`src/rtl/rng_pkg.sv`:
```
// Shared definitions for the RNG sample FIFO: sampler state encoding,
// default sizes and a saturating counter helper.
package rng_pkg;

    typedef enum logic [1:0] {
        IDLE = 2'd0,
        ARM  = 2'd1,
        RUN  = 2'd2
    } smp_state_e;

    localparam int RNG_WIDTH      = 32;
    localparam int RNG_FIFO_DEPTH = 8;

    function automatic logic [31:0] sat_inc(input logic [31:0] v);
        return (v == 32'hFFFF_FFFF) ? v : v + 32'd1;
    endfunction

endpackage

```
`src/rtl/rng_sync_fifo.sv`:
```
// Synchronous FIFO with valid/ready read side, occupancy count and a
// sticky overflow flag for pushes that find the FIFO full with no pop.
module rng_sync_fifo #(
    parameter int WIDTH = 32,
    parameter int DEPTH = 8
) (
    input  logic                       clk,
    input  logic                       reset,
    input  logic                       push,
    input  logic [WIDTH-1:0]           wr_data,
    input  logic                       rd_ready,
    output logic                       rd_valid,
    output logic [WIDTH-1:0]           rd_data,
    output logic [$clog2(DEPTH):0]     count,
    output logic                       overflow
);
    localparam int AW = $clog2(DEPTH);
    localparam int CW = AW + 1;

    logic [WIDTH-1:0] mem [DEPTH];
    logic [AW-1:0]    wptr, rptr;
    logic             full, pop, wr;

    assign full     = (count == CW'(DEPTH));
    assign rd_valid = (count != '0);
    assign pop      = rd_valid && rd_ready;
    // A pop in the same cycle frees the slot, so a full FIFO still accepts.
    assign wr       = push && (!full || pop);
    // Storage is not cleared on reset; gate the head so it reads 0 when empty.
    assign rd_data  = rd_valid ? mem[rptr] : '0;

    always_ff @(posedge clk) begin
        if (wr)
            mem[wptr] <= wr_data;
    end

    always_ff @(posedge clk or posedge reset) begin
        if (reset) begin
            wptr     <= '0;
            rptr     <= '0;
            count    <= '0;
            overflow <= 1'b0;
        end else begin
            if (wr)
                wptr <= wptr + 1'b1;
            if (pop)
                rptr <= rptr + 1'b1;
            case ({wr, pop})
                2'b10:   count <= count + 1'b1;
                2'b01:   count <= count - 1'b1;
                default: count <= count;
            endcase
            if (push && full && !pop)
                overflow <= 1'b1;
        end
    end

endmodule

```
`src/rtl/rng_sample_fifo.sv`:
```
// Samples a free-running LFSR word into a FIFO with decimation.
// Optional period detection is built when RNG_PERIOD_DETECT_EN is defined.
module rng_sample_fifo
    import rng_pkg::*;
#(
    parameter int WIDTH = RNG_WIDTH,
    parameter int DEPTH = RNG_FIFO_DEPTH,
    parameter int DECIM = 1
) (
    input  logic                       clk,
    input  logic                       reset,
    input  logic                       en,
    input  logic [WIDTH-1:0]           lfsr_q,
    output logic                       rd_valid,
    input  logic                       rd_ready,
    output logic [WIDTH-1:0]           rd_data,
    output logic [$clog2(DEPTH):0]     count,
    output logic                       overflow,
    output logic                       period_flag,
    output logic [31:0]                period_len
);
    localparam logic [7:0] DECIM_LAST = 8'(DECIM - 1);

    smp_state_e state, state_nx;
    logic [7:0] dcnt;
    logic       push_req;

    always_ff @(posedge clk or posedge reset) begin
        if (reset)
            state <= IDLE;
        else
            state <= state_nx;
    end

    // ARM burns the cycle carrying the LFSR reset value before RUN samples.
    always_comb begin
        state_nx = state;
        push_req = 1'b0;
        if (!en) begin
            state_nx = IDLE;
        end else begin
            case (state)
                IDLE:    state_nx = ARM;
                ARM:     state_nx = RUN;
                RUN:     push_req = (dcnt == DECIM_LAST);
                default: state_nx = IDLE;
            endcase
        end
    end

    // Held at 0 outside RUN, so entering RUN always starts a fresh count.
    always_ff @(posedge clk or posedge reset) begin
        if (reset)
            dcnt <= '0;
        else if (state == RUN && en)
            dcnt <= (dcnt == DECIM_LAST) ? 8'd0 : dcnt + 8'd1;
        else
            dcnt <= '0;
    end

    rng_sync_fifo #(
        .WIDTH (WIDTH),
        .DEPTH (DEPTH)
    ) u_fifo (
        .clk      (clk),
        .reset    (reset),
        .push     (push_req),
        .wr_data  (lfsr_q),
        .rd_ready (rd_ready),
        .rd_valid (rd_valid),
        .rd_data  (rd_data),
        .count    (count),
        .overflow (overflow)
    );

`ifdef RNG_PERIOD_DETECT_EN
    logic [WIDTH-1:0] ref_val;
    logic             ref_vld;
    logic [31:0]      pcnt, pcnt_inc;

    assign pcnt_inc = sat_inc(pcnt);

    // Counts push requests (dropped ones too) after the reference sample.
    always_ff @(posedge clk or posedge reset) begin
        if (reset) begin
            ref_val     <= '0;
            ref_vld     <= 1'b0;
            pcnt        <= '0;
            period_flag <= 1'b0;
            period_len  <= '0;
        end else if (push_req) begin
            if (!ref_vld) begin
                ref_val <= lfsr_q;
                ref_vld <= 1'b1;
                pcnt    <= '0;
            end else begin
                pcnt <= pcnt_inc;
                if (!period_flag && lfsr_q == ref_val) begin
                    period_flag <= 1'b1;
                    period_len  <= pcnt_inc;
                end
            end
        end
    end
`else
    assign period_flag = 1'b0;
    assign period_len  = '0;
`endif

endmodule

```
`config.mk`:
```
export PLATFORM = ihp-sg13g2
export DESIGN_NAME = rng_sample_fifo
export DESIGN_NICKNAME = d
export VERILOG_FILES = /design/src/rtl/rng_pkg.sv /design/src/rtl/rng_sync_fifo.sv /design/src/rtl/rng_sample_fifo.sv
export SDC_FILE = /design/constraint.sdc
export NUM_CORES = 1
export LEC_CHECK = 0
export BUFFER_PORTS_ARGS = -buffer_cell sg13g2_buf_2
export CAP_MARGIN = 20
export CORE_UTILIZATION = 50
export CTS_CLUSTER_DIAMETER = 200
export CTS_CLUSTER_SIZE = 5
export DETAILED_ROUTE_END_ITERATION = 10
export PLACE_DENSITY = 0.71
export SLEW_MARGIN = 10
export SYNTH_ARGS = -nofsm -noshare
export SYNTH_HDL_FRONTEND = slang
export SYNTH_SLANG_ARGS = --single-unit
```
`constraint.sdc`:
```
create_clock -name clk -period 1.9 [get_ports clk]
set_input_delay 0.095 -clock clk [delete_from_list [all_inputs] [get_ports clk]]
set_output_delay 0.095 -clock clk [all_outputs]
set_load 0.1 [all_outputs]
```
# Word level (Yosys, flattened, before mapping)
# Memory sizes are Yosys's and may differ from the RTL's.
# Cells that the tools add are included.
# op_classes
n_addsub,5
eq_ne,6
mux,10
reduce_logical,12
# op_table
op,count
2-to-1 mux 32 bit,1
2-to-1 mux 8 bit,2
"adder 8 x 1 -> 8 bit, second input constant",1
zero test 8 bit,1
one-hot mux 4 bit (2 select lines),1
"adder 3 x 1 -> 3 bit, second input constant",2
one-hot mux 2 bit (3 select lines),1
logical AND 1 bit,5
"adder 4 x 1 -> 4 bit, second input constant",1
"equality test 2 x 1 -> 1 bit, second input constant",2
"equality test 2 bit, second input constant",2
"equality test 4 bit, second input constant",1
2-to-1 mux 1 bit,4
nonzero test 4 bit,1
"subtractor 4 x 1 -> 4 bit, second input constant",1
zero test 1 bit,2
zero test 2 bit,1
2-to-1 mux 2 bit,1
"!= test 2 bit, second input constant",1
nonzero test 2 bit,1
logical OR 1 bit,1
# word_totals
regBits,21
ramBits,256
input_bits,36
out_inout_bits,71
mem_count,1
# memory_table
memory,depth,width,read_ports,rd_clocked_by_memory_dff,write_ports,line,rtl
u_fifo.mem,8,32,1,0,1,rng_sync_fifo.sv:20,logic [WIDTH-1:0] mem [DEPTH];

# Logic depth before layout (Yosys ltp)
# Gate-level depths: netlist of the first run.
# logic_depth
word_depth,6
depth_mapped,9
mapped_depth_nobuf,6

# Hierarchy
# From an unflattened synthesis of the first run, not the netlist that was laid out.
# hier_totals
hier_cells,879
area_unflattened_um2,23469.9
# by_module_without_submodules
mod,instances,cells_per_inst,area_per_inst_um2,seq_area_each_um2
rng_sync_fifo,1,799,22364.9,13080.0
rng_sample_fifo,1,80,1105.0,489.9

# Worst setup path after synthesis of the first run
# Ideal clock, no wire load.
# synth_path
kind,register -> register
from,register u_fifo.count[0]
to,register u_fifo.count[1]
setup_time_ns,0.128
arrival_time_ns,1.612
required_ns,1.772
slack_ns,0.159
path_stages_with_launch,9
n_path_buf,2
synth_period_minus_slack_ns,1.741
path_cell_list,dfrbpq_1 > buf_2 > nor4_1 > buf_1 > inv_1 > nand2_1 > nor2_1 > a21oi_1 > o21ai_1
# synth_via
elab_chain_cells,6
# synth_rtl
item,line,rtl
"start, declared",rng_sync_fifo.sv:14,"output logic [$clog2(DEPTH):0] count,"
"start signal, assigned",rng_sync_fifo.sv:49,2'b10: count <= count + 1'b1;
"start signal, assigned",rng_sync_fifo.sv:50,2'b01: count <= count - 1'b1;
"start signal, assigned",rng_sync_fifo.sv:51,default: count <= count;
nonzero test 4 bit (*),rng_sync_fifo.sv:25,assign rd_valid = (count != '0);
named net rd_valid,rng_sample_fifo.sv:14,"output logic rd_valid,"
logical AND 1 bit (*),rng_sync_fifo.sv:26,assign pop = rd_valid && rd_ready;
logical OR 1 bit,rng_sync_fifo.sv:28,assign wr = push && (!full || pop);
logical AND 1 bit,rng_sync_fifo.sv:28,
equality test 2 x 1 -> 1 bit or equality test 2 bit (tied branches),rng_sync_fifo.sv:48,"case ({wr, pop})"
one-hot mux 4 bit (2 select lines) or nonzero test 2 bit (tied branches),n/a,
# Mark *: on every way through the listed nets, which the timed path passes. The rest lies on a longest branch.
# A chain may end at the register's enable or synchronous reset.

# Final worst setup path of the first run
# layout_path
from,register u_fifo.rptr[1]
to,output rd_data[7]
# layout_via
elab_chain_cells,2
# layout_rtl
item,line,rtl
"start, declared",rng_sync_fifo.sv:21,"logic [AW-1:0] wptr, rptr;"
"start signal, assigned",rng_sync_fifo.sv:47,rptr <= rptr + 1'b1;
memory read (8 x 32 bit),n/a,
2-to-1 mux 32 bit,rng_sync_fifo.sv:30,assign rd_data = rd_valid ? mem[rptr] : '0;
"end, declared",rng_sample_fifo.sv:16,"output logic [WIDTH-1:0] rd_data,"
# Every way passes these cells.

==> impl_metrics.yaml, run 1 <==
run_status:
  status: "finished, final reports clean"
yosys:
  syn-mean-instance-area_um2: 25.8
  ys_seq_area_share_pct: 57.3
  synth-seq-cells: 277
  synth_flop_cell: "dfrbpq_1"
  synth.distinct_cells: 31
  synth.cell_area_um2: 23700
  yosysWarnings: 1
  netlist_instances: 920
global_route:
  antenna_found_initial: 0
  grt_remaining_overflow: 0
  grtUsageTotal_pct: 7.99
  grt_start_max_net_pins: 9
  grt_pass1_vias: 8434
  grt_pass1_wl_um: 60200
cells_and_area:
  final_cells: 1318
  nFillCells: 2145
  final_layout_size_suffix_gt1_share_pct: 13.9
  seqCellArea_um2: 13600
  areaGrowthSynthToFinish_pct: 23.0
  n_antenna_cell: 0
  multi_input_area_um2: 8810
  nets: 1355
power:
  switching_share_pct: 25.2
  p_leak_nw: 1330
  p_sw_mw: 6.57
  max-vdd-ir-drop_v: 0.0104
  combPwrFrac_pct: 28.7
  sequentialPowerShare_pct: 46.1
  powerDensity_nw_per_um2: 894
  intPower_mw: 19.5
  pwr-share-clk_pct: 25.2
floorplan:
  die_w_um: 253
  ioPinCount: 107
  die_h_um: 253
  num_rows: 57
  core_um2: 46700
  die_area_um2: 63900
  tapcell.inserted: 0
  start_util_pct: 50.7
cts:
  clockBufferDepth: 3
  cts-htree-levels: 3
  clk_transition_reported_paths_ns: 0.02
  cts_root_buffer: "buf_8"
  cts_setup_buffers: 0
  cts_tree: "done"
  clk_latency_ns: 0.33
  cts_sinks: 277
  cts_buffers: 65
hold_path:
  hold_class: "primary input to register"
  hold_start: "lfsr_q[20]"
sta:
  fin_skew_ns: 0.00602
  drv_fanout: 0
  period_minus_slack_ns: 1.74
  finalHoldViolations: 0
  grt_setup_unrepaired: "false"
  worst_pin_slew_ns: 0.379
  timing.fmax_mhz: 576
  slew_viol_final: 0
  setup_viol: 0
  final.setup.tns_ns: 0
  maxSlewHeadroom_pct: 84.9
  period_share_pct: 91.3
flow_run:
  maxCapViolations: 0
detailed_routing:
  vias_per_cell: 5.60
  ant_nets: 0
  metal4_length_um: 144
  drt-total-wl_um: 38600
  vias: 7383
  first_pass_iters: 4
  first_iter_violations: 306
  post_drt_wl_per_cell_um: 29.3
  metal2_length_um: 20600
  drcViolationCount: 0
  dr_wl_metal3_um: 17800
setup_path:
  worstSetupStartpoint: "u_fifo.rptr[1]$_DFFE_PP0P_"
  critPathKind: "register to output pin"
  path_max_fanout: 8
  crit-reg2reg-launch: "dcnt[4]$_DFF_PP0_"
  cpLargestDelayFamily: "buffers and inverters"
  cp-end-kind: "output pin"
  crit_slowest_cell: "dfrbpq_1"
  crit_path_cell_trace: "buf_1 -> buf_1 -> mux4_1 -> nand2b_1 -> a21oi_1 -> buf_2"
  worstPathRequired_ns: 1.80
  max_stage_delay_ns: 0.34
  cpMostUsedCell: "buf_1"
  start_kind: "register"
  path_buf_inv: 3
  arrival_ns: 1.64
place:
  gp_congestion: 0.502
  dpl.hpwl_um: 28600
  port_buffers: 73
  dp_cells: 1245
[metrics by stage]
step	cell area (um^2)	hold slack [ns]	setup WS, ns	power (mW)	util [%]
floorplan	25800	0.189	0.159	17.8	-
global placement	26200	0.263	0.200	19.5	56.1
detailed placement	26200	0.277	0.165	19.6	56.1
CTS	29100	0.000479	0.0782	26.2	62.3
global route	29100	0.000292	0.0165	27.0	62.3
finish	29100	0.0222	0.165	26.1	62.3
[Yosys cell counts (3+ instances only)]
cell | n | area share [%]
xnor2_1 | 10 | 0.61
buf_2 | 12 | 0.46
buf_1 | 95 | 2.9
nor2_1 | 16 | 0.49
nand3_1 | 9 | 0.34
dfrbpq_1 | 277 | 57
inv_1 | 8 | 0.18
nand2b_1 | 37 | 1.4
buf_4 | 16 | 0.98
nor4_2 | 3 | 0.28
a21oi_1 | 37 | 1.4
xor2_1 | 4 | 0.25
or4_1 | 3 | 0.18
nand3b_1 | 3 | 0.16
nor2b_1 | 3 | 0.11
nand4_1 | 3 | 0.14
nand2_1 | 38 | 1.2
buf_8 | 10 | 1.0
mux4_1 | 64 | 10
nor4_1 | 3 | 0.14
mux2_1 | 256 | 20
[power by group through the flow]
| stage | clock network [mW] | registers (mW) | logic [mW] |
|---|---|---|---|
| floorplan | 0 | 11.8 | 5.99 |
| global placement | 0 | 12.0 | 7.43 |
| detailed placement | 0 | 12.1 | 7.50 |
| CTS | 6.63 | 12.0 | 7.54 |
| global route | 6.86 | 12.2 | 7.93 |
| finish | 6.57 | 12.0 | 7.48 |
[cells by family after synthesis]
group | after synthesis | share of synthesized area (%)
mux | 320 | 29.9
xor+xnor | 14 | 0.858
compound gates | 40 | 1.55
flops | 277 | 57.3
simple gates | 126 | 4.83
other cells | 2 | 0.0613
buf+inv | 141 | 5.53
[cell type report]
type / count / share of cell area [%]
sequential: 277 / 46.6
multi-input combinational: 500 / 30.2
clock buffer: 66 / 9.53
tie: 289 / 7.20
timing repair buffer: 178 / 6.33
inverter: 8 / 0.149
[sequential cells by signal (all words and copies together) (netlist names)]
name / count
state: 2
u_fifo.overflow: 1
u_fifo.rptr: 3
dcnt: 8
u_fifo.count: 4
u_fifo.mem: 256
u_fifo.wptr: 3
[path summary, 6_finish.rpt]
path                                          endpoint  slack (ns)  cells after the start
max                                         rd_data[7]        0.16                      6
min                        u_fifo.mem[4][20]$_DFFE_PP_        0.02                      2
max reg2reg                 u_fifo.mem[3][8]$_DFFE_PP_        0.19                      7
min reg2reg                u_fifo.overflow$_DFFE_PP0P_        0.28                      1
max in group asynchronous   u_fifo.wptr[2]$_DFFE_PP0P_        1.32                      4
min in group asynchronous  u_fifo.overflow$_DFFE_PP0P_        0.08                      2
[timing repair]
item | CTS | global route
setup endpoints to repair | 0 | 1
endpoints found under the hold margin | 19 | 0
resized for setup | 0 | 1
hold buffers | 7 | 0
[routing by layer]
| layer | share of wire, % | global-route usage (%) |
|---|---|---|
| Metal5 | 0 | 0 |
| Metal4 | 0.37 | 0.0338 |
| Metal3 | 46 | 13.3 |
| Metal2 | 53 | 19.2 |
[placed cells by master (no fill, tap or decap)]
cell type,count
a21oi_1,37
a221oi_1,1
and2_1,1
and3_1,1
buf_1,61
buf_16,61
buf_2,92
buf_4,9
buf_8,14
dfrbpq_1,277
dlygate4sd3_1,7
inv_1,8
mux2_1,256
mux4_1,64
nand2_1,38
nand2_2,1
nand2b_1,37
nand3_1,9
nand3b_1,3
nand4_1,3
nor2_1,16
nor2b_1,3
nor3_1,2
nor3_2,2
nor4_1,2
nor4_2,4
o21ai_1,2
or3_1,1
or4_1,3
tiehi,256
tielo,33
xnor2_1,10
xor2_1,4
[worst register-to-register path: stages (launching register included)]
cell and delay [ns]:
dfrbpq_1 0.22, nor4_2 0.20, nand2_2 0.10, or4_1 0.27, nor3_1 0.15, buf_1 0.25
buf_2 0.21, mux2_1 0.18
Note: power is estimated with default switching activity, not from simulation.
==> run 2: changes to the inputs <==
MAX_ROUTING_LAYER = Metal4   (was not set)
==> run 2 against run 1 <==
Register-to-register slack worse by 0.03 ns. Clock-buffer cell count unchanged. Wire length down 0.14%. Clock power about the same. Power about the same. Highest routed layer unchanged. Sequential share of layout area unchanged. Final cell count unchanged. Critical endpoint is now rd_data[17]. Fmax down 0.45%. Combinational power about the same.
==> impl_metrics.yaml, run 2 (synthesized netlist as in run 1, its figures left out) <==
run_status:
  status: "finished, final reports clean"
setup_path:
  cp-end-kind: "output pin"
  critPathKind: "register to output pin"
  start_kind: "register"
  path_max_fanout: 8
  cpLargestDelayFamily: "buffers and inverters"
  crit_path_cell_trace: "buf_8 -> buf_2 -> mux4_1 -> nand2b_1 -> a21oi_1 -> buf_2"
  arrival_ns: 1.65
  crit_slowest_cell: "dfrbpq_1"
  cpMostUsedCell: "buf_2"
  path_buf_inv: 3
  max_stage_delay_ns: 0.32
  worstPathRequired_ns: 1.80
cts:
  clk_transition_reported_paths_ns: 0.02
  cts_buffers: 65
  cts_setup_buffers: 0
  cts_tree: "done"
  cts_sinks: 277
  cts-htree-levels: 3
  cts_root_buffer: "buf_8"
  clockBufferDepth: 3
  clk_latency_ns: 0.33
detailed_routing:
  first_pass_iters: 4
  ant_nets: 0
  drcViolationCount: 0
  vias_per_cell: 5.60
  drt-total-wl_um: 38500
  vias: 7381
  post_drt_wl_per_cell_um: 29.2
  first_iter_violations: 342
cells_and_area:
  max_flop_register: "u_fifo.mem"
  areaGrowthSynthToFinish_pct: 23.0
  n_antenna_cell: 0
  final_cells: 1318
  top_regs: "u_fifo.mem (256), dcnt (8), u_fifo.count (4)"
  largest_reg_flops: 256
  final_common_cell: "dfrbpq_1"
  final_cell_mix: "277 x dfrbpq_1, 256 x mux2_1, 256 x tiehi, 92 x buf_2, 64 x mux4_1"
  seqCellArea_um2: 13600
  nets: 1355
  final_layout_size_suffix_gt1_share_pct: 13.9
  nFillCells: 2145
  multi_input_area_um2: 8810
sta:
  period_minus_slack_ns: 1.74
  final.setup.tns_ns: 0
  period_share_pct: 91.8
  drv_fanout: 0
  holdWs_ns: 0.0224
  slew_viol_final: 0
  fin_skew_ns: 0.00567
  worst_pin_slew_ns: 0.393
  setup_viol: 0
  finalHoldViolations: 0
  grt_setup_unrepaired: "false"
  maxSlewHeadroom_pct: 84.3
  timing.fmax_mhz: 574
floorplan:
  num_rows: 57
  start_util_pct: 50.7
  tapcell.inserted: 0
  die_w_um: 253
  die_h_um: 253
  ioPinCount: 107
  core_um2: 46700
  die_area_um2: 63900
flow_run:
  maxCapViolations: 0
power:
  powerDensity_nw_per_um2: 894
  switching_share_pct: 25.2
  combPwrFrac_pct: 28.7
  sequentialPowerShare_pct: 46.1
  pwr-share-clk_pct: 25.2
  finalPower_mw: 26.1
  p_sw_mw: 6.57
  p_leak_nw: 1330
  max-vdd-ir-drop_v: 0.0104
  intPower_mw: 19.5
place:
  dpl.hpwl_um: 28600
  port_buffers: 73
  dp_cells: 1245
  gp_congestion: 0.628
global_route:
  grt_start_max_net_pins: 9
  grt_pass1_vias: 8466
  grt_remaining_overflow: 0
  antenna_found_initial: 0
  grt_pass1_wl_um: 60300
  grtUsageTotal_pct: 11.1
hold_path:
  hold_class: "primary input to register"
## run 2: power by group through the flow
stage          Combinational [mW]  Clock, mW  Sequential, mW
2_1_floorplan                5.99          0            11.8
3_3_place_gp                 7.43          0            12.0
3_5_place_dp                 7.50          0            12.1
4_1_cts                      7.54       6.63            12.0
5_1_grt                      7.93       6.86            12.2
6_report                     7.47       6.57            12.0
## run 2: cell type report
class                   count  share of cell area, %
flip-flops and latches    277                   46.6
clock buffers              66                   9.53
inverters                   8                  0.149
multi-input cells         500                   30.2
repair buffers            178                   6.33
tie cells                 289                   7.20
## run 2: metrics by stage
| stage | utilization (%) | area, um^2 | setup slack [ns] |
|---|---|---|---|
| 2_1_floorplan | - | 25800 | 0.159 |
| 3_3_place_gp | 56.1 | 26200 | 0.200 |
| 3_5_place_dp | 56.1 | 26200 | 0.165 |
| 4_1_cts | 62.3 | 29100 | 0.0782 |
| 5_1_grt | 62.3 | 29100 | 0.0176 |
| 6_report | 62.3 | 29100 | 0.157 |
## run 2: final timing paths
check                                             from  cells past startpoint  slack (ns)                     endpoint
hold reg to reg            u_fifo.overflow$_DFFE_PP0P_                      1        0.28  u_fifo.overflow$_DFFE_PP0P_
setup reg to reg                     dcnt[4]$_DFF_PP0_                      7        0.16   u_fifo.mem[3][8]$_DFFE_PP_
setup / recovery            u_fifo.rptr[0]$_DFFE_PP0P_                      6        0.16                  rd_data[17]
hold / removal                              lfsr_q[28]                      2        0.02  u_fifo.mem[1][28]$_DFFE_PP_
min in group asynchronous                        reset                      2        0.08  u_fifo.overflow$_DFFE_PP0P_
max in group asynchronous                        reset                      4        1.32            dcnt[1]$_DFF_PP0_
## run 2: what timing repair did
item                       4_1_cts  5_1_grt
setup endpoints to repair        0        1
hold buffers                     7        0
hold endpoints to repair        19        0
resized for setup                0        1
## run 2: layer usage
layer / track usage [%] / wire length [um] / vias to the layer above / part of all wire [%]
Metal1: - / - / 4043 / -
Metal2: 19.3 / 20500 / 3298 / 53
Metal3: 13.3 / 17800 / 40 / 46
Metal4: 0.0338 / 240 / 0 / 0.62
Metal5: - / 0 / - / 0
==> run 3: changes to the inputs <==
PLACE_DENSITY = 0.74   (was 0.71)
clock period = 1.6 ns   (was 1.9 ns; I/O delays follow)
==> run 3 against run 2 <==
Largest power group unchanged. Power grew 24%. Non-clock buffer count grew 40. Highest routed layer unchanged. Via count grew 4.1%.
==> impl_metrics.yaml, run 3 (synthesized netlist as in run 1, its figures left out) <==
detailed_routing:
  first_pass_iters: 4
  post_drt_wl_per_cell_um: 30.1
  highest-signal-layer: "Metal4"
  drt-total-wl_um: 41100
  metal2_length_um: 22200
  vias_per_cell: 5.63
  ant_nets: 0
  dr_wl_metal3_um: 18600
  first_iter_violations: 280
  metal4_length_um: 225
  vias: 7686
  drcViolationCount: 0
place:
  gp_congestion: 0.623
  place_area_um2: 26800
  pre_cts_slack_ns: 0.00215
  dp_cells: 1249
  port_buffers: 73
  dpl.hpwl_um: 28400
setup_path:
  arrival_ns: 1.77
  start_kind: "register"
  worstSetupStartpoint: "dcnt[2]$_DFF_PP0_"
  rr_endpoint: "u_fifo.mem[2][25]$_DFFE_PP_"
  cpLargestDelayFamily: "simple AND/OR/NAND/NOR gates"
  cp-end-kind: "register"
  path_max_fanout: 7
  crit_slowest_cell: "or4_1"
  critPathKind: "register to register"
  max_stage_delay_ns: 0.24
  crit-reg2reg-launch: "dcnt[2]$_DFF_PP0_"
  cpMostUsedCell: "buf_2"
  crit_path_cell_trace: "nor4_2 -> nand2_2 -> or4_1 -> buf_2 -> nor3_2 -> buf_4 -> buf_2 -> mux2_1"
  path_buf_inv: 3
  rrSetupSlack_ns: 0.03
  ff2ff_path_depth: 8
  cp_num_cells: 8
  endpoint: "u_fifo.mem[2][25]$_DFFE_PP_"
  worstPathRequired_ns: 1.80
cells_and_area:
  final_common_cell: "dfrbpq_1"
  nets: 1395
  areaGrowthSynthToFinish_pct: 28.8
  fin_util_pct: 65.3
  n_antenna_cell: 0
  max_flop_register: "u_fifo.mem"
  final_cells: 1364
  largest_reg_flops: 256
  final_cell_mix: "272 x dfrbpq_1, 256 x mux2_1, 256 x tiehi, 72 x buf_2, 71 x buf_16"
  design_area_um2: 30500
  top_regs: "u_fifo.mem (256), dcnt (8), u_fifo.count (4)"
  final_layout_size_suffix_gt1_share_pct: 17.4
  nFillCells: 2003
cts:
  cts_root_buffer: "buf_8"
  clockBufferDepth: 3
  cts_sinks: 277
  cts_buffers: 65
  cts-htree-levels: 3
  clk_transition_reported_paths_ns: 0.02
  clk_latency_ns: 0.33
  cts_tree: "done"
floorplan:
  num_rows: 57
  ioPinCount: 107
  die_area_um2: 63900
  core_um2: 46700
  die_w_um: 253
  die_h_um: 253
  tapcell.inserted: 0
  start_util_pct: 50.7
sta:
  timing.fmax_mhz: 638
  drv_fanout: 0
  period_share_pct: 97.9
  final.setup.tns_ns: 0
  period_minus_slack_ns: 1.57
  finalHoldViolations: 0
  layout_setup_ws_ns: 0.0334
  slew_viol_final: 0
  maxSlewHeadroom_pct: 87.2
  grt_setup_unrepaired: "true"
  setup_viol: 0
  holdWs_ns: 0.0302
  fin_skew_ns: 0.0124
  worst_pin_slew_ns: 0.321
global_route:
  antenna_found_initial: 0
  grtUsageTotal_pct: 11.3
  grt_start_max_net_pins: 9
  grt_pass1_vias: 8601
  grt_pass1_wl_um: 61900
  grt_remaining_overflow: 0
run_status:
  status: "finished, final reports clean"
power:
  max-vdd-ir-drop_v: 0.0141
  p_leak_nw: 1290
  finalPower_mw: 32.3
  powerDensity_nw_per_um2: 1060
flow_run:
  maxCapViolations: 0
hold_path:
  hold_class: "primary input to register"
run 3: changes by cell type in the layout (fill, tap and decap cells not counted):
cell and delta:
buf_1 -9, buf_8 +9, inv_2 +1, dfrbpq_1 -5, a21oi_2 +17, a21oi_1 -17
buf_4 +32, nor3_2 +1, dlygate4sd3_1 +24, inv_1 -1, dfrbpq_2 +5, buf_2 -20
nor3_1 -1, buf_16 +10
run 3: how the worst min path moves through the flow:
stage	startpoint	to	slack, ns	depth (start not counted)
after global routing	lfsr_q[30]	u_fifo.mem[6][30]$_DFFE_PP_	0.003	2
after detailed placement	en	state[1]$_DFFE_PP0P_	0.27	3
after floorplan	en	state[0]$_DFFE_PP0P_	0.17	2
final	lfsr_q[14]	u_fifo.mem[2][14]$_DFFE_PP_	0.03	2
after CTS	lfsr_q[25]	u_fifo.mem[4][25]$_DFFE_PP_	0.0004	2
after global placement	en	state[0]$_DFFE_PP0P_	0.25	3
run 3: layout make-up:
class	count	area, um^2	area share, %
clock buffer	72	2820	9.24
inverter	8	45.4	0.149
multi-input combinational	500	8910	29.2
sequential	277	13600	44.5
tie	289	2100	6.87
timing repair buffer	218	3080	10.1
run 3: metal layers:
layer   global-route usage (%)  vias to the layer above
Metal3                    13.7                       42
Metal5                       -                        -
Metal2                    19.7                     3518
Metal4                  0.0270                        0
Metal1                       -                     4126
run 3: repair_timing:
| action | 4_1_cts | 5_1_grt |
|---|---|---|
| pin swaps | 0 | 8 |
| setup endpoints to repair | 33 | 129 |
| resized for setup | 16 | 48 |
| hold buffers | 25 | 6 |
| endpoints found under the hold margin | 111 | 15 |
| setup buffers | 0 | 12 |
run 3: power breakdown:
part	internal, mW	switching [mW]
combinational	5.31	4.77
clock	5.53	2.36
sequential	13.2	1.03
run 3: worst reg2reg max path, stage by stage, from the launching register on:
cell      delay, ns
dfrbpq_1       0.21
nor4_2         0.19
nand2_2        0.11
or4_1          0.24
buf_2          0.10
nor3_2         0.11
buf_4          0.18
buf_2          0.13
mux2_1         0.17
